## config.mk

```make
export PLATFORM = ihp-sg13g2
export DESIGN_NAME = mc_controller_hs
export DESIGN_NICKNAME = d
export VERILOG_FILES = /design/src/rtl/mc_controller_hs.sv
export SDC_FILE = /design/constraint.sdc
export NUM_CORES = 1
export LEC_CHECK = 0
export BUFFER_PORTS_ARGS = -buffer_cell sg13g2_buf_2
export CAP_MARGIN = 20
export CORE_AREA = 25 25 88 91
export CTS_BUF_LIST = sg13g2_buf_16
export DETAILED_ROUTE_END_ITERATION = 6
export DIE_AREA = 0 0 113 116
export PLACE_DENSITY_LB_ADDON = 0.3
export RECOVER_POWER = 50
export SLEW_MARGIN = 30
export SYNTH_ARGS = -nofsm -noshare
export SYNTH_HDL_FRONTEND = slang
export SYNTH_SLANG_ARGS = --single-unit
```

## constraint.sdc

```tcl
create_clock -name clk_i -period 3 [get_ports clk_i]
set_clock_uncertainty 0.1 [all_clocks]
set_input_delay 0.6 -clock clk_i [delete_from_list [all_inputs] [get_ports clk_i]]
set_output_delay 0.6 -clock clk_i [all_outputs]
set_load 0.05 [all_outputs]
```

## src/rtl/mc_controller_hs.sv

```systemverilog
// Multicycle MIPS control unit with memory ready/request handshake.
// Moore decode of the datapath FSM; PC/IR write enables gated by handshake or zero flag.
//
// state  | meaning
// FETCH  | read instruction, PC+4, wait for memory ready
// DECODE | register read, branch target precompute, opcode dispatch
// MEMADR | effective address for LW/SW
// MEMRD  | data read, wait for memory ready
// MEMWB  | load result to rt
// MEMWR  | data write held until memory ready
// EXEC   | R-type ALU operation
// ALUWB  | R-type result to rd
// BEQ    | compare, branch when equal
// ADDIEX | immediate add
// ADDIWB | immediate result to rt
// JUMP   | load jump target into PC
// BNE    | compare, branch when not equal
// TRAP   | illegal instruction, held until reset
module mc_controller_hs #(
    parameter bit MEM_WAIT_EN = 1'b1,
    parameter bit EXT_OPS_EN  = 1'b1
) (
    input  logic       clk_i,
    input  logic       reset_i,
    input  logic [5:0] op_i6,
    input  logic [5:0] funct_i6,
    input  logic       zero_i,
    input  logic       mem_ready_i,
    output logic       mem_req_o,
    output logic       enable_wmem_o,
    output logic       pc_we_o,
    output logic [1:0] pc_branch_o2,
    output logic       instr_or_data_o,
    output logic       instr_we_o,
    output logic       reg_dst_rtrd_o,
    output logic       mem_to_reg_o,
    output logic       enable_wrf_o,
    output logic       a_alu_input_o,
    output logic [1:0] b_alu_input_o2,
    output logic [2:0] alu_ctrl_o3,
    output logic       illegal_o,
    output logic [3:0] state_o4
);
    typedef enum logic [3:0] {
        S_FETCH  = 4'd0,  S_DECODE = 4'd1,  S_MEMADR = 4'd2,  S_MEMRD  = 4'd3,
        S_MEMWB  = 4'd4,  S_MEMWR  = 4'd5,  S_EXEC   = 4'd6,  S_ALUWB  = 4'd7,
        S_BEQ    = 4'd8,  S_ADDIEX = 4'd9,  S_ADDIWB = 4'd10, S_JUMP   = 4'd11,
        S_BNE    = 4'd12, S_TRAP   = 4'd13
    } state_t;

    localparam logic [5:0] OP_R    = 6'b000000;
    localparam logic [5:0] OP_LW   = 6'b100011;
    localparam logic [5:0] OP_SW   = 6'b101011;
    localparam logic [5:0] OP_BEQ  = 6'b000100;
    localparam logic [5:0] OP_BNE  = 6'b000101;
    localparam logic [5:0] OP_ADDI = 6'b001000;
    localparam logic [5:0] OP_J    = 6'b000010;

    localparam logic [2:0] ALU_ADD = 3'b010;
    localparam logic [2:0] ALU_SUB = 3'b110;
    localparam logic [2:0] ALU_AND = 3'b000;
    localparam logic [2:0] ALU_OR  = 3'b001;
    localparam logic [2:0] ALU_SLT = 3'b111;

    state_t state, state_nx;
    logic   ready;
    logic   funct_ok;
    logic [2:0] funct_alu;
    logic   mem_req, wmem, pc_we, instr_we, wrf, illegal;

    assign ready = MEM_WAIT_EN ? mem_ready_i : 1'b1;

    always_comb begin
        funct_ok  = 1'b1;
        funct_alu = ALU_ADD;
        case (funct_i6)
            6'b100000: funct_alu = ALU_ADD;
            6'b100010: funct_alu = ALU_SUB;
            6'b100100: funct_alu = ALU_AND;
            6'b100101: funct_alu = ALU_OR;
            6'b101010: funct_alu = ALU_SLT;
            default:   funct_ok  = 1'b0;
        endcase
    end

    always_ff @(posedge clk_i or negedge reset_i) begin
        if (!reset_i) state <= S_FETCH;
        else          state <= state_nx;
    end

    always_comb begin
        state_nx        = state;
        mem_req         = 1'b0;
        wmem            = 1'b0;
        pc_we           = 1'b0;
        instr_we        = 1'b0;
        wrf             = 1'b0;
        illegal         = 1'b0;
        pc_branch_o2    = 2'b00;
        instr_or_data_o = 1'b0;
        reg_dst_rtrd_o  = 1'b0;
        mem_to_reg_o    = 1'b0;
        a_alu_input_o   = 1'b0;
        b_alu_input_o2  = 2'b00;
        alu_ctrl_o3     = ALU_ADD;
        case (state)
            S_FETCH: begin
                mem_req        = 1'b1;
                b_alu_input_o2 = 2'b01;
                instr_we       = ready;
                pc_we          = ready;
                if (ready) state_nx = S_DECODE;
            end
            S_DECODE: begin
                b_alu_input_o2 = 2'b11;
                if (op_i6 == OP_LW || op_i6 == OP_SW)       state_nx = S_MEMADR;
                else if (op_i6 == OP_R)                     state_nx = funct_ok ? S_EXEC : S_TRAP;
                else if (op_i6 == OP_BEQ)                   state_nx = S_BEQ;
                else if (EXT_OPS_EN && op_i6 == OP_ADDI)    state_nx = S_ADDIEX;
                else if (EXT_OPS_EN && op_i6 == OP_J)       state_nx = S_JUMP;
                else if (EXT_OPS_EN && op_i6 == OP_BNE)     state_nx = S_BNE;
                else                                        state_nx = S_TRAP;
            end
            S_MEMADR: begin
                a_alu_input_o  = 1'b1;
                b_alu_input_o2 = 2'b10;
                state_nx       = (op_i6 == OP_LW) ? S_MEMRD : S_MEMWR;
            end
            S_MEMRD: begin
                mem_req         = 1'b1;
                instr_or_data_o = 1'b1;
                if (ready) state_nx = S_MEMWB;
            end
            S_MEMWB: begin
                mem_to_reg_o = 1'b1;
                wrf          = 1'b1;
                state_nx     = S_FETCH;
            end
            S_MEMWR: begin
                mem_req         = 1'b1;
                instr_or_data_o = 1'b1;
                wmem            = 1'b1;
                if (ready) state_nx = S_FETCH;
            end
            S_EXEC: begin
                a_alu_input_o = 1'b1;
                alu_ctrl_o3   = funct_alu;
                state_nx      = S_ALUWB;
            end
            S_ALUWB: begin
                reg_dst_rtrd_o = 1'b1;
                wrf            = 1'b1;
                state_nx       = S_FETCH;
            end
            S_BEQ, S_BNE: begin
                a_alu_input_o = 1'b1;
                alu_ctrl_o3   = ALU_SUB;
                pc_branch_o2  = 2'b01;
                pc_we         = (state == S_BEQ) ? zero_i : ~zero_i;
                state_nx      = S_FETCH;
            end
            S_ADDIEX: begin
                a_alu_input_o  = 1'b1;
                b_alu_input_o2 = 2'b10;
                state_nx       = S_ADDIWB;
            end
            S_ADDIWB: begin
                wrf      = 1'b1;
                state_nx = S_FETCH;
            end
            S_JUMP: begin
                pc_branch_o2 = 2'b10;
                pc_we        = 1'b1;
                state_nx     = S_FETCH;
            end
            S_TRAP: begin
                illegal  = 1'b1;
                state_nx = S_TRAP;
            end
            default: state_nx = S_FETCH;
        endcase
    end

    // Reset acts on enables combinationally so FETCH's request is suppressed while held.
    assign mem_req_o     = mem_req  & reset_i;
    assign enable_wmem_o = wmem     & reset_i;
    assign pc_we_o       = pc_we    & reset_i;
    assign instr_we_o    = instr_we & reset_i;
    assign enable_wrf_o  = wrf      & reset_i;
    assign illegal_o     = illegal  & reset_i;
    assign state_o4      = state;
endmodule
```

## ihp-sg13g2_excerpts/config.mk

```make
# Excerpt of ihp-sg13g2/config.mk
# A value set with ?= is a default, which the design's own settings replace.
export DONT_USE_CELLS += \
sg13g2_lgcp_1 \
sg13g2_sighold \
sg13g2_slgcp_1 \
sg13g2_dfrbp_2
export IO_PLACER_V ?= Metal2
export IO_PLACER_H ?= Metal3
export CORE_MARGIN ?= 17.5
export PLACE_DENSITY ?= 0.65
export MIN_ROUTING_LAYER    ?= Metal2
export MAX_ROUTING_LAYER    ?= Metal5
```

## ihp-sg13g2_excerpts/tech.lef

```lef
# Excerpt of ihp-sg13g2/lef/sg13g2_tech.lef
LAYER Metal2
  TYPE ROUTING ;
  DIRECTION VERTICAL ;
  PITCH 0.48 ;
  WIDTH 0.20 ;
END Metal2
LAYER Metal3
  TYPE ROUTING ;
  DIRECTION HORIZONTAL ;
  PITCH 0.42 ;
  WIDTH 0.20 ;
END Metal3
LAYER Metal4
  TYPE ROUTING ;
  DIRECTION VERTICAL ;
  PITCH 0.48 ;
  WIDTH 0.20 ;
END Metal4
LAYER Metal5
  TYPE ROUTING ;
  DIRECTION HORIZONTAL ;
  PITCH 0.42 ;
  WIDTH 0.20 ;
END Metal5
# Excerpt of ihp-sg13g2/lef/sg13g2_stdcell.lef
SITE CoreSite
  CLASS CORE ;
  SIZE 0.48 BY 3.78 ;
END CoreSite
```

## ihp-sg13g2_excerpts/setRC.tcl

```tcl
# Excerpt of ihp-sg13g2/setRC.tcl
# kohm/um and pF/um, for estimates until the routed wires are extracted.
set_layer_rc -layer Metal2 -resistance 2.53519E-03 -capacitance 1.69121E-04
set_layer_rc -layer Metal3 -resistance 1.54329E-03 -capacitance 1.82832E-04
set_layer_rc -layer Metal4 -resistance 6.31424E-04 -capacitance 1.66454E-04
set_layer_rc -layer Metal5 -resistance 6.84051E-04 -capacitance 8.57431E-05
set_wire_rc -signal -resistance 2.07259E-03 -capacitance 1.73072E-04
set_wire_rc -clock -resistance 2.48603E-03 -capacitance 1.44812E-04
```

## ihp-sg13g2_excerpts/cells.lib

```liberty
/* An excerpt, not the whole library; the values are those that the flow read. It holds, for a
   selection of cell families, the type with the most instances after synthesis of run 1. Some cells
   of the worst setup path after layout of run 1 are included. Some of that path's arcs have their
   delay table, with only the index points near the path's slews and loads. Of an arc's conditions,
   only those that set its delay on the path are kept. Other cells, attributes and tables are
   omitted. */
/* ihp-sg13g2/lib/sg13g2_stdcell_typ_1p20V_25C.lib */
library (sg13g2_stdcell_typ_1p20V_25C) {
  delay_model : table_lookup;
  capacitive_load_unit (1,pf);
  leakage_power_unit : "1pW";
  time_unit : "1ns";
  voltage_unit : "1V";
  nom_temperature : 25;
  nom_voltage : 1.2;
  operating_conditions (sg13g2_stdcell_typ_1p20V_25C) {
    process : 1;
    temperature : 25;
    voltage : 1.2;
  }
  lu_table_template (TIMING_DELAY_7x7ds1) {
    variable_1 : input_net_transition;
    variable_2 : total_output_net_capacitance;
  }
  cell (sg13g2_a21o_1) {
    area : 12.7008;
    pin (X) {
      direction : "output";
      function : "((A1*A2)+B1)";
      timing () {
        related_pin : "B1";
        timing_sense : positive_unate;
        timing_type : combinational;
        when : "(A1 * !A2)";
        cell_rise (TIMING_DELAY_7x7ds1) {
          index_1 ("0.0186, 0.0966");
          index_2 ("0.001, 0.0234, 0.039");
          values ( \
            "0.0528939, 0.119182, 0.162454", \
            "0.0869486, 0.154797, 0.198204" \
          );
        }
      }
    }
    pin (A1) {
      direction : "input";
      capacitance : 0.00271758;
    }
    pin (A2) {
      direction : "input";
      capacitance : 0.00280734;
    }
    pin (B1) {
      direction : "input";
      capacitance : 0.00263163;
    }
  }
  cell (sg13g2_and4_1) {
    area : 14.5152;
    pin (X) {
      direction : "output";
      function : "(A*B*C*D)";
      timing () {
        related_pin : "A";
        timing_sense : positive_unate;
        timing_type : combinational;
        cell_rise (TIMING_DELAY_7x7ds1) {
          index_1 ("0.0966, 0.174");
          index_2 ("0.001, 0.0234");
          values ( \
            "0.14386, 0.227413", \
            "0.168425, 0.252895" \
          );
        }
      }
    }
    pin (A) {
      direction : "input";
      capacitance : 0.00236977;
    }
    pin (B) {
      direction : "input";
      capacitance : 0.00249579;
    }
    pin (C) {
      direction : "input";
      capacitance : 0.00249119;
    }
    pin (D) {
      direction : "input";
      capacitance : 0.00249915;
    }
  }
  cell (sg13g2_buf_1) {
    area : 7.2576;
    pin (X) {
      direction : "output";
      function : "A";
      timing () {
        related_pin : "A";
        timing_sense : positive_unate;
        timing_type : combinational;
        cell_rise (TIMING_DELAY_7x7ds1) {
          index_1 ("0.0186, 0.0966");
          index_2 ("0.001, 0.0234, 0.039");
          values ( \
            "0.0497009, 0.115315, 0.158891", \
            "0.0829743, 0.149228, 0.192875" \
          );
        }
      }
    }
    pin (A) {
      direction : "input";
      capacitance : 0.00226339;
    }
  }
  cell (sg13g2_buf_2) {
    area : 9.072;
    pin (X) {
      direction : "output";
      function : "A";
      timing () {
        related_pin : "A";
        timing_sense : positive_unate;
        timing_type : combinational;
        cell_rise (TIMING_DELAY_7x7ds1) {
          index_1 ("0.0186, 0.0966");
          index_2 ("0.0468, 0.078");
          values ( \
            "0.126202, 0.169967", \
            "0.164723, 0.20844" \
          );
        }
      }
    }
    pin (A) {
      direction : "input";
      capacitance : 0.00261926;
    }
  }
  cell (sg13g2_inv_1) {
    area : 5.4432;
    cell_leakage_power : 63.0032;
    pin (Y) {
      direction : "output";
      function : "!(A)";
    }
    pin (A) {
      direction : "input";
      capacitance : 0.00286745;
    }
  }
  cell (sg13g2_nand2_1) {
    area : 7.2576;
    cell_leakage_power : 81.2456;
    pin (Y) {
      direction : "output";
      function : "!(A*B)";
    }
    pin (A) {
      direction : "input";
      capacitance : 0.00288593;
    }
    pin (B) {
      direction : "input";
      capacitance : 0.00297812;
    }
  }
  cell (sg13g2_nor2_1) {
    area : 7.2576;
    cell_leakage_power : 82.9235;
    pin (Y) {
      direction : "output";
      function : "!(A+B)";
    }
    pin (A) {
      direction : "input";
      capacitance : 0.00304068;
    }
    pin (B) {
      direction : "input";
      capacitance : 0.00291906;
    }
  }
  cell (sg13g2_o21ai_1) {
    area : 9.072;
    cell_leakage_power : 126.64;
    pin (Y) {
      direction : "output";
      function : "!((A1+A2)*B1)";
    }
    pin (A1) {
      direction : "input";
      capacitance : 0.00337155;
    }
    pin (A2) {
      direction : "input";
      capacitance : 0.0033406;
    }
    pin (B1) {
      direction : "input";
      capacitance : 0.00320963;
    }
  }
}
```

After elaboration in Yosys (flattened, before gate mapping)
Index checks and enable logic that the tools add are counted.
{"block": "classes", "n_eq_ne": 27, "mux": 28, "n_bitwise": 7, "reduce_logical": 11}
{"cell": "$eq 6x6->1 const B", "n": 7}
{"cell": "$pmux 4 s8", "n": 1}
{"cell": "$eq 4x4->1 const B", "n": 6}
{"cell": "$mux 4", "n": 6}
{"cell": "$eq 4x3->1 const B", "n": 4}
{"cell": "$eq 6x3->1 const B", "n": 2}
{"cell": "$mux 1", "n": 12}
{"cell": "$mux 3", "n": 4}
{"cell": "$pmux 3 s4", "n": 1}
{"cell": "$reduce_or 5->1", "n": 2}
{"cell": "$eq 4x2->1 const B", "n": 2}
{"cell": "$and 1x1->1", "n": 6}
{"cell": "$eq 6x2->1 const B", "n": 1}
{"cell": "$eq 6x4->1 const B", "n": 1}
{"cell": "$logic_not 6->1", "n": 1}
{"cell": "$ne 2x2->1 const B", "n": 3}
{"cell": "$pmux 2 s3", "n": 1}
{"cell": "$pmux 3 s2", "n": 1}
{"cell": "$reduce_or 2->1", "n": 3}
{"cell": "$reduce_or 3->1", "n": 2}
{"cell": "$eq 4x1->1 const B", "n": 1}
{"cell": "$logic_not 4->1", "n": 1}
{"cell": "$pmux 2 s2", "n": 1}
{"cell": "$pmux 1 s3", "n": 1}
{"cell": "other kinds (3)", "n": 3}
{"block": "totals", "reg_bits": 4, "input_bits": 16}

Logic depth before layout (Yosys ltp)
Gate-level depths: netlist of run 1.
{"block": "logic_depth", "word_depth": 8, "mapped_depth": 7, "ltp_nobuf": 5}

Least setup slack after synthesis of run 1
Ideal clock, no wire load.
{"block": "synth_path", "path_type": "reg-to-output", "start": "register state[3] (netlist: state_o4[3])", "end": "output pc_we_o", "t_arrival_ps": 1349, "setup_slack_ps": 951, "path_stages_with_launch": 6, "path_buffers": 1, "path_cell_list": "dfrbpq_1 -> buf_4 -> nand2_1 -> nor2_1 -> a21o_1 -> a21o_1"}
{"block": "synth_via", "elab_chain_len": 4}
{"item": "start, declared", "line": "65", "text": "state_t state, state_nx;"}
{"item": "start signal, assigned", "line": "88", "text": "else state <= state_nx;"}
{"item": "$eq 4x4->1, on equally long branches", "line": "106, 159"}
{"item": "$mux 1 / $reduce_or 2->1 (equally long branches)", "line": "159, 106"}
{"item": "$pmux 1 s3 (*)", "line": "106", "text": "case (state)"}
{"item": "$and 1x1->1 (*)", "line": "187", "text": "assign pc_we_o = pc_we & reset_i;"}
{"item": "end, declared", "line": "31", "text": "output logic pc_we_o,"}
Mark *: on every way between the ends. The rest lies on a longest branch, timed or not.

Worst setup path after layout of run 1
{"block": "layout_path", "start": "input reset_i", "end": "output pc_we_o"}
{"block": "layout_via", "elab_chain_len": 1}
{"item": "start, declared", "line": "24", "text": "input logic reset_i,"}
{"item": "$and 1x1->1", "line": "187"}
No other way between the ends.

Cells and area after synthesis of run 1, for the excerpt's cell types
{"cell": "nor2_1", "n": 13, "area_um2": 94.3}
{"cell": "nand2_1", "n": 11, "area_um2": 79.8}
{"cell": "o21ai_1", "n": 10, "area_um2": 90.7}
{"cell": "inv_1", "n": 10, "area_um2": 54.4}
{"cell": "a21o_1", "n": 4, "area_um2": 50.8}
{"cell": "buf_2", "n": 2, "area_um2": 18.1}
{"cell": "and4_1", "n": 1, "area_um2": 14.5}
{"cell": "buf_1", "n": 1, "area_um2": 7.3}
{"cell": "other types (21)", "n": 54, "area_um2": 780.1}
{"cell": "total", "n": 106, "area_um2": 1190.1}

Worst setup path after layout of run 1, arc by arc
Extracted parasitics: loads include the wires, and delays are computed at the effective capacitance, not at the whole load.
{"block": "layout_launch", "path_type": "input-to-output", "port_arrival_ns": 0.6000}
{"cell": "buf_1", "pins": "A->X", "edges": "rise->rise", "wire_delay_in_ns": 0.0000, "in_slew_ns": 0.0001, "fanout": 3, "load_pF": 0.0131, "arc_delay_ns": 0.0772}
{"cell": "buf_1", "pins": "A->X", "edges": "rise->rise", "wire_delay_in_ns": 0.0001, "in_slew_ns": 0.0611, "fanout": 7, "load_pF": 0.0386, "arc_delay_ns": 0.1757}
{"cell": "and4_1", "pins": "A->X", "edges": "rise->rise", "wire_delay_in_ns": 0.0004, "in_slew_ns": 0.1626, "fanout": 2, "load_pF": 0.0101, "arc_delay_ns": 0.1990}
{"cell": "a21o_1", "pins": "B1->X", "edges": "rise->rise", "wire_delay_in_ns": 0.0001, "in_slew_ns": 0.0660, "fanout": 1, "load_pF": 0.0041, "arc_delay_ns": 0.0828}
{"cell": "buf_2", "pins": "A->X", "edges": "rise->rise", "wire_delay_in_ns": 0.0000, "in_slew_ns": 0.0325, "fanout": 1, "load_pF": 0.0548, "arc_delay_ns": 0.1434}
{"block": "layout_path_end", "t_arrival_ns": 1.2804, "t_required_ns": 2.3000, "setup_slack_ns": 1.0196}

==> load_flow_metrics.sql, run 1 <==
INSERT INTO impl_metrics (metric_group, metric, value, unit) VALUES
('floorplan', 'die_area', '13100', 'um^2'),
('placed_design', 'place.port_buffers', '36', ''),
('run', 'max_cap_violations', '0', ''),
('layout', 'final-seq-area', '196', 'um^2'),
('floorplan', 'core_area', '4010', 'um^2'),
('worst_setup_path', 'cp-start-kind', 'input pin', ''),
('synth', 'ys_types', '29', ''),
('layout', 'antenna-diode-count', '0', ''),
('drt', 'routedWlPerCell', '24.3', 'um'),
('cts', 'cts.sink_count', '4', ''),
('floorplan', 'die_y', '116', 'um'),
('drt', 'drt_pre_antenna_iters', '4', ''),
('power', 'worst_ir_drop_vdd', '3.75', 'mV'),
('synth', 'syn-instance-count', '106', ''),
('synth', 'synthesis.nets', '122', ''),
('drt', 'final_antenna_net_count', '0', ''),
('sta', 'setup_repair_after_global_routing_missed_its_margin', 'no', ''),
('cts', 'clkLatencyLatePin', '120', 'ps'),
('sta', 'share_of_the_cycle_needed_by_the_critical_path_after_routing', '66.0', '%'),
('worst_setup_path', 'critical_path.max_fanout', '7', ''),
('global_route', 'grt_max_degree', '9', ''),
('layout', 'final_cell_area', '1610', 'um^2'),
('cts', 'cts-root-buf', 'sg13g2_buf_16', ''),
('placed_design', 'dp_hpwl', '3.02', 'mm'),
('synth', 'netlist_area', '1190', 'um^2'),
('cts', 'cts_tree', 'done', ''),
('synth', 'synthTopCellsByArea', 'sg13g2_dfrbpq_1 16%, sg13g2_nor2_1 7.9%, sg13g2_o21ai_1 7.6%, sg13g2_nand2_1 6.7%, sg13g2_nor3_1 6.1%', ''),
('worst_setup_path', 'worst-setup-path-type', 'in2out', ''),
('cts', 'numCtsBuffers', '3', ''),
('hold_path', 'min-delay-start', 'state_o4[1]', ''),
('floorplan', 'initial_core_utilization', '29.7', '%'),
('placed_design', 'weighted_congestion_at_the_end_of_routability_driven_global_placement', '0.535', ''),
('global_route', 'first_global_vias', '892', ''),
('floorplan', 'well_tap_cells', '0', ''),
('synth', 'seq_area_frac_synth', '16.5', '%'),
('worst_setup_path', 'worstPathBufferInverterCount', '3', ''),
('global_route', 'grt_pass1_wl', '5.48', 'mm'),
('synth', 'synth-main-ff-cell', 'sg13g2_dfrbpq_1', ''),
('synth', 'yosys_warnings', '1', ''),
('sta', 'timing.hold.ws', '244', 'ps'),
('worst_setup_path', 'slowest_cp_cell', 'sg13g2_and4_1', ''),
('sta', 'timing.final.ws_setup', '1020', 'ps'),
('drt', 'drc', '0', ''),
('worst_setup_path', 'worstSetupStartpoint', 'reset_i', ''),
('cts', 'cts_resized', '0', ''),
('worst_setup_path', 'cpPeakStageDelay', '200', 'ps'),
('layout', 'multi_input_area', '865', 'um^2'),
('sta', 'finalHoldViolCount', '0', ''),
('synth', 'ys_seq_elements', '4', ''),
('layout', 'layout.cells.non_filler', '146', ''),
('worst_setup_path', 'worstPathArrival', '1280', 'ps'),
('cts', 'number_of_hold_buffers_added_after_cts', '0', ''),
('layout', 'largest_register_ff_count', '4', ''),
('sta', 'final-setup-viol-count', '0', ''),
('placed_design', 'pre_cts_slack', '1030', 'ps'),
('layout', 'n_fill_cell', '283', ''),
('sta', 'timing.fmax', '505', 'MHz'),
('sta', 'slew-limit-headroom', '85.5', '%'),
('power', 'pwr_per_cell_area', '494', 'nW/um^2'),
('run_status', 'run_status', 'complete, no violations', ''),
('drt', 'avgViaCountPerCell', '5.82', ''),
('sta', 'worst-slew-pin-transition', '363', 'ps'),
('floorplan', 'fp-row-count', '17', ''),
('sta', 'maxSlewViolCount', '0', ''),
('layout', 'finish.utilization', '40.0', '%'),
('layout', 'design.final.nets', '164', ''),
('sta', 'fin_crit', '1980', 'ps'),
('drt', 'drt_wl_total', '3.55', 'mm'),
('worst_setup_path', 'cp.required', '2300', 'ps'),
('drt', 'route.vias.total', '850', ''),
('synth', 'synth_top_cell_area_share', '16.5', '%');
## cell usage after synthesis, drive strengths merged, types with 3 or more instances
library cell / count
a21o: 4
a21oi: 3
a22oi: 3
buf: 5
dfrbpq: 4
inv: 10
mux2: 3
nand2: 11
nand2b: 6
nor2: 13
nor2b: 5
nor3: 9
nor4: 4
o21ai: 10
or2: 3
## logic make-up (layout without fill, tap and decap cells)
| group | Yosys count | in the layout | synth area share (%) |
|---|---|---|---|
| AOI/OAI and AO/OA | 22 | 22 | 19.4 |
| xor gates and xnor gates | 3 | 3 | 3.66 |
| buffers and inverters | 15 | 55 | 9.91 |
| DFF | 4 | 4 | 16.5 |
| muxes | 3 | 3 | 4.57 |
| and+or+nand+nor | 59 | 59 | 46.0 |
## layout by cell type (no fill, tap or decap)
cell              n
sg13g2_a21o_1     4
sg13g2_a21oi_1    3
sg13g2_a221oi_1   2
sg13g2_a22oi_1    3
sg13g2_and2_1     1
sg13g2_and4_1     1
sg13g2_buf_1     15
sg13g2_buf_16     3
sg13g2_buf_2     27
sg13g2_dfrbpq_1   4
sg13g2_inv_1     10
sg13g2_mux2_1     3
sg13g2_nand2_1   11
sg13g2_nand2b_1   6
sg13g2_nand3_1    2
sg13g2_nand3b_1   2
sg13g2_nand4_1    1
sg13g2_nor2_1    13
sg13g2_nor2b_1    5
sg13g2_nor3_1     8
sg13g2_nor3_2     1
sg13g2_nor4_1     3
sg13g2_nor4_2     1
sg13g2_o21ai_1   10
sg13g2_or2_1      3
sg13g2_or4_1      1
sg13g2_xnor2_1    1
sg13g2_xor2_1     2
## layout make-up
cell class              count  share of cell area [%]
clock buffers               3                    8.47
inverters                  10                    3.39
multi-input cells          87                    53.9
flip-flops and latches      4                    12.2
repair buffers             42                    22.0
## layer usage
metal / GRT usage [%] / routed length, um / up-vias
Metal2: 9.42 / 1830 / 392
Metal3: 5.82 / 1700 / 10
Metal4: 0 / 25 / 0
Metal1: - / - / 448
Metal5: 0 / 0 / -
## path summary, 6_finish.rpt
path | end | slack [ps] | depth (start not counted)
min in group asynchronous | state_o4[3] | 780 | 2
min reg2reg | state_o4[1] | 240 | 2
max in group asynchronous | state_o4[2] | 2000 | 2
min | state_o4[1] | 240 | 2
max | pc_we_o | 1020 | 5
max reg2reg | state_o4[0] | 1720 | 6
## where the power goes
part | internal (mW) | switching, mW
sequential | 0.109 | 0.0239
combinational | 0.147 | 0.341
clock | 0.145 | 0.0273
total | 0.401 | 0.393
## worst min-delay path, stage by stage, from the launching register on
cell and delay, ps:
sg13g2_dfrbpq_1 190, sg13g2_nand2_1 40, sg13g2_nand3_1 70
(Power assumes the default switching activity.)
==> inputs of run 2 (changes only) <==
Clock period 3 ns to 1.6 ns, I/O delays scaled along.
==> run 2 against run 1 <==
- first-iteration DRC count grew 14%
- worst setup slack lost 910 ps
- combinational power increased by 92%
- die area did not move
- global-route usage barely moved
- final cell count up 2.1%
- sequential power grew 89%
- clock-buffer cell count stayed put
- non-clock buffer count up 3
- largest cell class unchanged
- largest power group unchanged
==> load_flow_metrics.sql, run 2 (same netlist as run 1, synthesis figures left out) <==
INSERT INTO impl_metrics (metric_group, metric, value, unit) VALUES
('cts', 'cts.sink_count', '4', ''),
('global_route', 'grt_pass1_wl', '5.41', 'mm'),
('sta', 'maxSlewViolCount', '0', ''),
('worst_setup_path', 'r2r_end', 'state_o4[0]', ''),
('worst_setup_path', 'cp-end-kind', 'primary output', ''),
('power', 'pwr_per_cell_area', '917', 'nW/um^2'),
('layout', 'area.growth.synth_to_final', '38.6', '%'),
('sta', 'timing.fmax', '670', 'MHz'),
('drt', 'routedWlPerCell', '24.7', 'um'),
('sta', 'drv_fanout', '0', ''),
('cts', 'clkLatencyLatePin', '120', 'ps'),
('global_route', 'first_global_vias', '868', ''),
('cts', 'cts_tree', 'done', ''),
('layout', 'largest_register_ff_count', '4', ''),
('hold_path', 'hold_class', 'in2reg', ''),
('worst_setup_path', 'worstPathArrival', '1070', 'ps'),
('drt', 'avgViaCountPerCell', '5.86', ''),
('layout', 'layout.cells.non_filler', '149', ''),
('floorplan', 'well_tap_cells', '0', ''),
('layout', 'multi_input_area', '887', 'um^2'),
('floorplan', 'die_y', '116', 'um'),
('sta', 'timing.setup.tns', '0', 'ps'),
('global_route', 'globalRouteTotalUtil', '3.77', '%'),
('worst_setup_path', 'r2r.worst_path.cells', '7', ''),
('placed_design', 'weighted_congestion_at_the_end_of_routability_driven_global_placement', '0.548', ''),
('drt', 'drc', '0', ''),
('cts', 'numCtsBuffers', '3', ''),
('run', 'max_cap_violations', '0', ''),
('placed_design', 'place.port_buffers', '36', ''),
('global_route', 'grt_max_degree', '9', ''),
('floorplan', 'initial_core_utilization', '29.7', '%'),
('cts', 'worst_setup_hold_path_clk_slew', '20', 'ps'),
('floorplan', 'die_area', '13100', 'um^2'),
('floorplan', 'die_width', '113', 'um'),
('worst_setup_path', 'worst-r2r-setup-slack', '330', 'ps'),
('sta', 'worst-slew-pin-transition', '230', 'ps'),
('layout', 'layout.cells.most_common', 'sg13g2_buf_2', ''),
('worst_setup_path', 'cp.required', '1180', 'ps'),
('hold_path', 'min-delay-start', 'op_i6[1]', ''),
('drt', 'detail_route.iter0.violations', '100', ''),
('global_route', 'antenna_found_initial', '0', ''),
('global_route', 'globalRouteOverflowTotal', '0', ''),
('drt', 'drt_pre_antenna_iters', '4', ''),
('floorplan', 'core_area', '4010', 'um^2'),
('cts', 'number_of_hold_buffers_added_after_cts', '0', ''),
('sta', 'share_of_the_cycle_needed_by_the_critical_path_after_routing', '93.3', '%'),
('power', 'worst_ir_drop_vdd', '5.74', 'mV'),
('layout', 'antenna-diode-count', '0', ''),
('cts', 'h-tree-depth', '1', ''),
('hold_path', 'timing.hold.worst_path_depth', '3', ''),
('sta', 'setup_repair_after_global_routing_missed_its_margin', 'no', ''),
('run_status', 'run_status', 'complete, no violations', ''),
('sta', 'slew-limit-headroom', '90.8', '%'),
('layout', 'final_cell_mix', '27 x sg13g2_buf_2, 18 x sg13g2_buf_1, 12 x sg13g2_nor2_1', ''),
('sta', 'final-setup-viol-count', '0', ''),
('worst_setup_path', 'worst-setup-path-type', 'reg2out', ''),
('drt', 'route.vias.total', '873', ''),
('sta', 'fin_crit', '1490', 'ps'),
('worst_setup_path', 'cp-start-kind', 'flop', ''),
('floorplan', 'boundaryPins', '37', ''),
('sta', 'finalHoldViolCount', '0', ''),
('cts', 'cts.path.max_buffers', '2', ''),
('layout', 'final-seq-area', '196', 'um^2'),
('hold_path', 'worst_hold_path.endpoint', 'state_o4[0]', ''),
('placed_design', 'placed_cells', '146', ''),
('floorplan', 'fp-row-count', '17', ''),
('power', 'static-leakage-power', '153', 'nW'),
('placed_design', 'dp_hpwl', '3.16', 'mm'),
('layout', 'n_fill_cell', '280', ''),
('layout', 'design.final.nets', '167', ''),
('worst_setup_path', 'critical_path.max_fanout', '7', ''),
('worst_setup_path', 'r2r-start', 'state_o4[1]', ''),
('drt', 'drt_wl_total', '3.68', 'mm'),
('drt', 'final_antenna_net_count', '0', ''),
('layout', 'layout-drive-gt1-share', '24.2', '%'),
('cts', 'cts-root-buf', 'sg13g2_buf_16', '');
## run 2: cell count changes in the layout (fill, tap and decap cells not counted), sizes merged
cell  change
buf       +3
## run 2: what timing repair did
| item | in CTS | in global routing |
|---|---|---|
| resized for setup | 0 | 2 |
| endpoints found under the setup margin | 0 | 1 |
| setup buffers | 0 | 0 |
## run 2: worst max-delay path: stages (launching register included)
cell             delay, ps
sg13g2_dfrbpq_1        220
sg13g2_inv_1           130
sg13g2_nand2_1         130
sg13g2_mux2_1          140
sg13g2_o21ai_1          90
sg13g2_and2_1          100
sg13g2_buf_2           140
## run 2: worst max-delay path by stage
stage	from	endpoint	slack (ps)	cells past startpoint
after detailed placement	funct_i6[4]	alu_ctrl_o3[2]	220	6
after CTS	state_o4[3]	alu_ctrl_o3[2]	90	6
after floorplan	state_o4[3]	pc_we_o	3	5
after global placement	funct_i6[4]	alu_ctrl_o3[2]	220	6
after global routing	state_o4[3]	enable_wrf_o	10	6
final	state_o4[3]	enable_wrf_o	110	6
## run 2: metrics by stage
step	power, mW	hold WS, ps	utilization, %	area (um^2)	setup WS (ps)
after global placement	1.19	385	38.0	1520	218
after CTS	1.53	394	41.4	1660	94.6
after detailed placement	1.20	398	38.0	1520	220
after floorplan	0.957	317	-	1190	3.11
final	1.51	392	41.1	1650	108
after global routing	1.61	405	41.1	1650	14.4
## run 2: report_power, final
group	switching (mW)	total, mW	internal, mW
registers	0.0451	0.249	0.204
logic	0.650	0.938	0.288
clock network	0.0543	0.326	0.272
total	0.749	1.51	0.763
## run 2: metal layers
| metal | wire length (um) | vias up | GRT usage (%) |
|---|---|---|---|
| Metal5 | 0 | - | 0 |
| Metal3 | 1540 | 17 | 5.18 |
| Metal2 | 2090 | 401 | 10.4 |
| Metal4 | 55 | 0 | 0 |
| Metal1 | - | 455 | - |
## run 2: final cells by class
cell class                 instances  share of cell area [%]
inverter                          10                    3.30
multi-input combinational         87                    53.8
timing repair buffer              45                    22.8
sequential                         4                    11.9
clock buffer                       3                    8.25
==> inputs of run 3 (changes only) <==
Settings changed: REMOVE_ABC_BUFFERS from default to 1.
==> run 3 against run 2 <==
- total power down 1.5%
- first-iteration DRC count decreased by 27%
- flip-flop and latch count stayed put
- global-route usage unchanged
- worst hold slack worse by 52 ps
- worst setup slack improved by 0.86 ps
- design area is 1.1% lower
- wire length is 4.4% lower
- largest cell class unchanged
- die area unchanged
- sequential share of layout area is 0.13 points higher
- maximum frequency about the same
==> load_flow_metrics.sql, run 3 (same netlist as run 1, synthesis figures left out) <==
INSERT INTO impl_metrics (metric_group, metric, value, unit) VALUES
('run_status', 'run_status', 'complete, no violations', ''),
('sta', 'fin_crit', '1490', 'ps'),
('power', 'power', '1.49', 'mW'),
('worst_setup_path', 'slowest_cp_cell', 'sg13g2_dfrbpq_1', ''),
('layout', 'area.growth.synth_to_final', '37.0', '%'),
('worst_setup_path', 'worstPathArrival', '1070', 'ps'),
('worst_setup_path', 'critical_path.max_fanout', '7', ''),
('placed_design', 'cell_area_after_placement', '1530', 'um^2'),
('floorplan', 'initial_core_utilization', '29.7', '%'),
('sta', 'timing.fmax', '671', 'MHz'),
('floorplan', 'fp-row-count', '17', ''),
('worst_setup_path', 'cp-end-kind', 'primary output', ''),
('run', 'max_cap_violations', '0', ''),
('drt', 'wl_metal4', '16', 'um'),
('worst_setup_path', 'path_common_cell', 'sg13g2_a21o_1', ''),
('layout', 'layout.cells.most_common', 'sg13g2_buf_2', ''),
('global_route', 'globalRouteTotalUtil', '3.77', '%'),
('drt', 'route.vias.total', '836', ''),
('layout', 'layout-drive-gt1-share', '21.3', '%'),
('floorplan', 'well_tap_cells', '0', ''),
('sta', 'setup_repair_after_global_routing_missed_its_margin', 'no', ''),
('layout', 'n_fill_cell', '280', ''),
('layout', 'largest_register_ff_count', '4', ''),
('cts', 'clkLatencyLatePin', '110', 'ps'),
('drt', 'wl_metal3', '1.63', 'mm'),
('drt', 'routedWlPerCell', '23.4', 'um'),
('layout', 'multi_input_area', '862', 'um^2'),
('placed_design', 'dp_hpwl', '3.02', 'mm'),
('power', 'worst_ir_drop_vdd', '2.92', 'mV'),
('worst_setup_path', 'cp.required', '1180', 'ps'),
('cts', 'numCtsBuffers', '3', ''),
('drt', 'drt_pre_antenna_iters', '4', ''),
('sta', 'maxSlewViolCount', '0', ''),
('drt', 'avgViaCountPerCell', '5.57', ''),
('hold_path', 'hold_class', 'reg2reg', ''),
('floorplan', 'boundaryPins', '37', ''),
('sta', 'worst-slew-pin-transition', '227', 'ps'),
('drt', 'drt_wl_total', '3.51', 'mm'),
('floorplan', 'die_y', '116', 'um'),
('sta', 'slew-limit-headroom', '91.0', '%'),
('layout', 'antenna-diode-count', '0', ''),
('cts', 'worst_setup_hold_path_clk_slew', '20', 'ps'),
('sta', 'timing.setup.tns', '0', 'ps'),
('cts', 'cts_tree', 'done', ''),
('floorplan', 'core_area', '4010', 'um^2'),
('power', 'static-leakage-power', '153', 'nW'),
('layout', 'final_cell_mix', '27 x sg13g2_buf_2, 19 x sg13g2_buf_1, 13 x sg13g2_nor2_1', ''),
('worst_setup_path', 'cp-start-kind', 'flop', ''),
('worst_setup_path', 'crit_path_cell_trace', 'buf_1, nand2_1, nor2_1, a21o_1, a21o_1, buf_2', ''),
('drt', 'metal2Wirelength', '1.86', 'mm'),
('worst_setup_path', 'cpPeakStageDelay', '250', 'ps'),
('global_route', 'antenna_found_initial', '0', ''),
('drt', 'detail_route.iter0.violations', '73', ''),
('sta', 'final-setup-viol-count', '0', ''),
('cts', 'h-tree-depth', '1', ''),
('global_route', 'grt_max_degree', '9', ''),
('global_route', 'first_global_vias', '924', ''),
('floorplan', 'die_width', '113', 'um'),
('placed_design', 'place.port_buffers', '36', ''),
('worst_setup_path', 'r2r.worst_path.cells', '7', ''),
('layout', 'final-seq-area', '196', 'um^2'),
('layout', 'finish.utilization', '40.7', '%'),
('layout', 'design.final.nets', '168', ''),
('placed_design', 'weighted_congestion_at_the_end_of_routability_driven_global_placement', '0.550', ''),
('global_route', 'grt_pass1_wl', '5.64', 'mm'),
('sta', 'share_of_the_cycle_needed_by_the_critical_path_after_routing', '93.2', '%'),
('drt', 'final_antenna_net_count', '0', ''),
('drt', 'drc', '0', ''),
('sta', 'drv_fanout', '0', ''),
('floorplan', 'die_area', '13100', 'um^2'),
('cts', 'cts.path.max_buffers', '2', ''),
('worst_setup_path', 'worst-setup-path-type', 'reg2out', ''),
('hold_path', 'timing.hold.worst_path_depth', '3', ''),
('global_route', 'globalRouteOverflowTotal', '0', ''),
('cts', 'cts.sink_count', '4', ''),
('sta', 'timing.hold.ws', '340', 'ps'),
('cts', 'cts-root-buf', 'sg13g2_buf_16', ''),
('sta', 'finalHoldViolCount', '0', ''),
('power', 'pwr_per_cell_area', '913', 'nW/um^2'),
('layout', 'final_cell_area', '1630', 'um^2');
[run 3: what timing repair did]
item,4_1_cts,5_1_grt
setup buffers,0,0
hold buffers,0,0
gates resized for setup,0,1
setup endpoints to repair,0,1
[run 3: through the flow]
| step | setup WS, ps | instances |
|---|---|---|
| detailed placement | 206 | 147 |
| global placement | 236 | 147 |
| CTS | 103 | 150 |
| global route | 36.1 | 150 |
| floorplan | -255 | 101 |
| finish | 109 | 150 |
[run 3: critical path: cells and delay by family, from the launching register on]
kind	cells	cell delay (ps)
buf+inv	2	310
flops	1	250
simple gates	2	200
compound gates	2	200
[run 3: where the power goes]
group / internal (mW) / switching, mW
sequential: 0.203 / 0.0338
combinational: 0.285 / 0.645
clock: 0.272 / 0.0508
[run 3: worst paths after layout]
kind | startpoint | endpoint | slack (ps)
worst max-delay path | state_o4[1] | pc_we_o | 110
worst min-delay path | state_o4[3] | state_o4[0] | 340
worst max register to register | state_o4[1] | state_o4[0] | 350
worst min register to register | state_o4[3] | state_o4[0] | 340
max in group asynchronous | reset_i | state_o4[3] | 880
min in group asynchronous | reset_i | state_o4[2] | 500
[run 3: layer usage]
layer | global-route usage [%] | part of all wire [%]
Metal5 | 0 | 0
Metal2 | 9.11 | 53
Metal3 | 6.22 | 46
Metal4 | 0 | 0.46
[run 3: cell type report]
type	count	area share, %
inverters	10	3.34
clock buffers	3	8.34
multi-input cells	87	52.8
repair buffers	46	23.5
flip-flops and latches	4	12.0
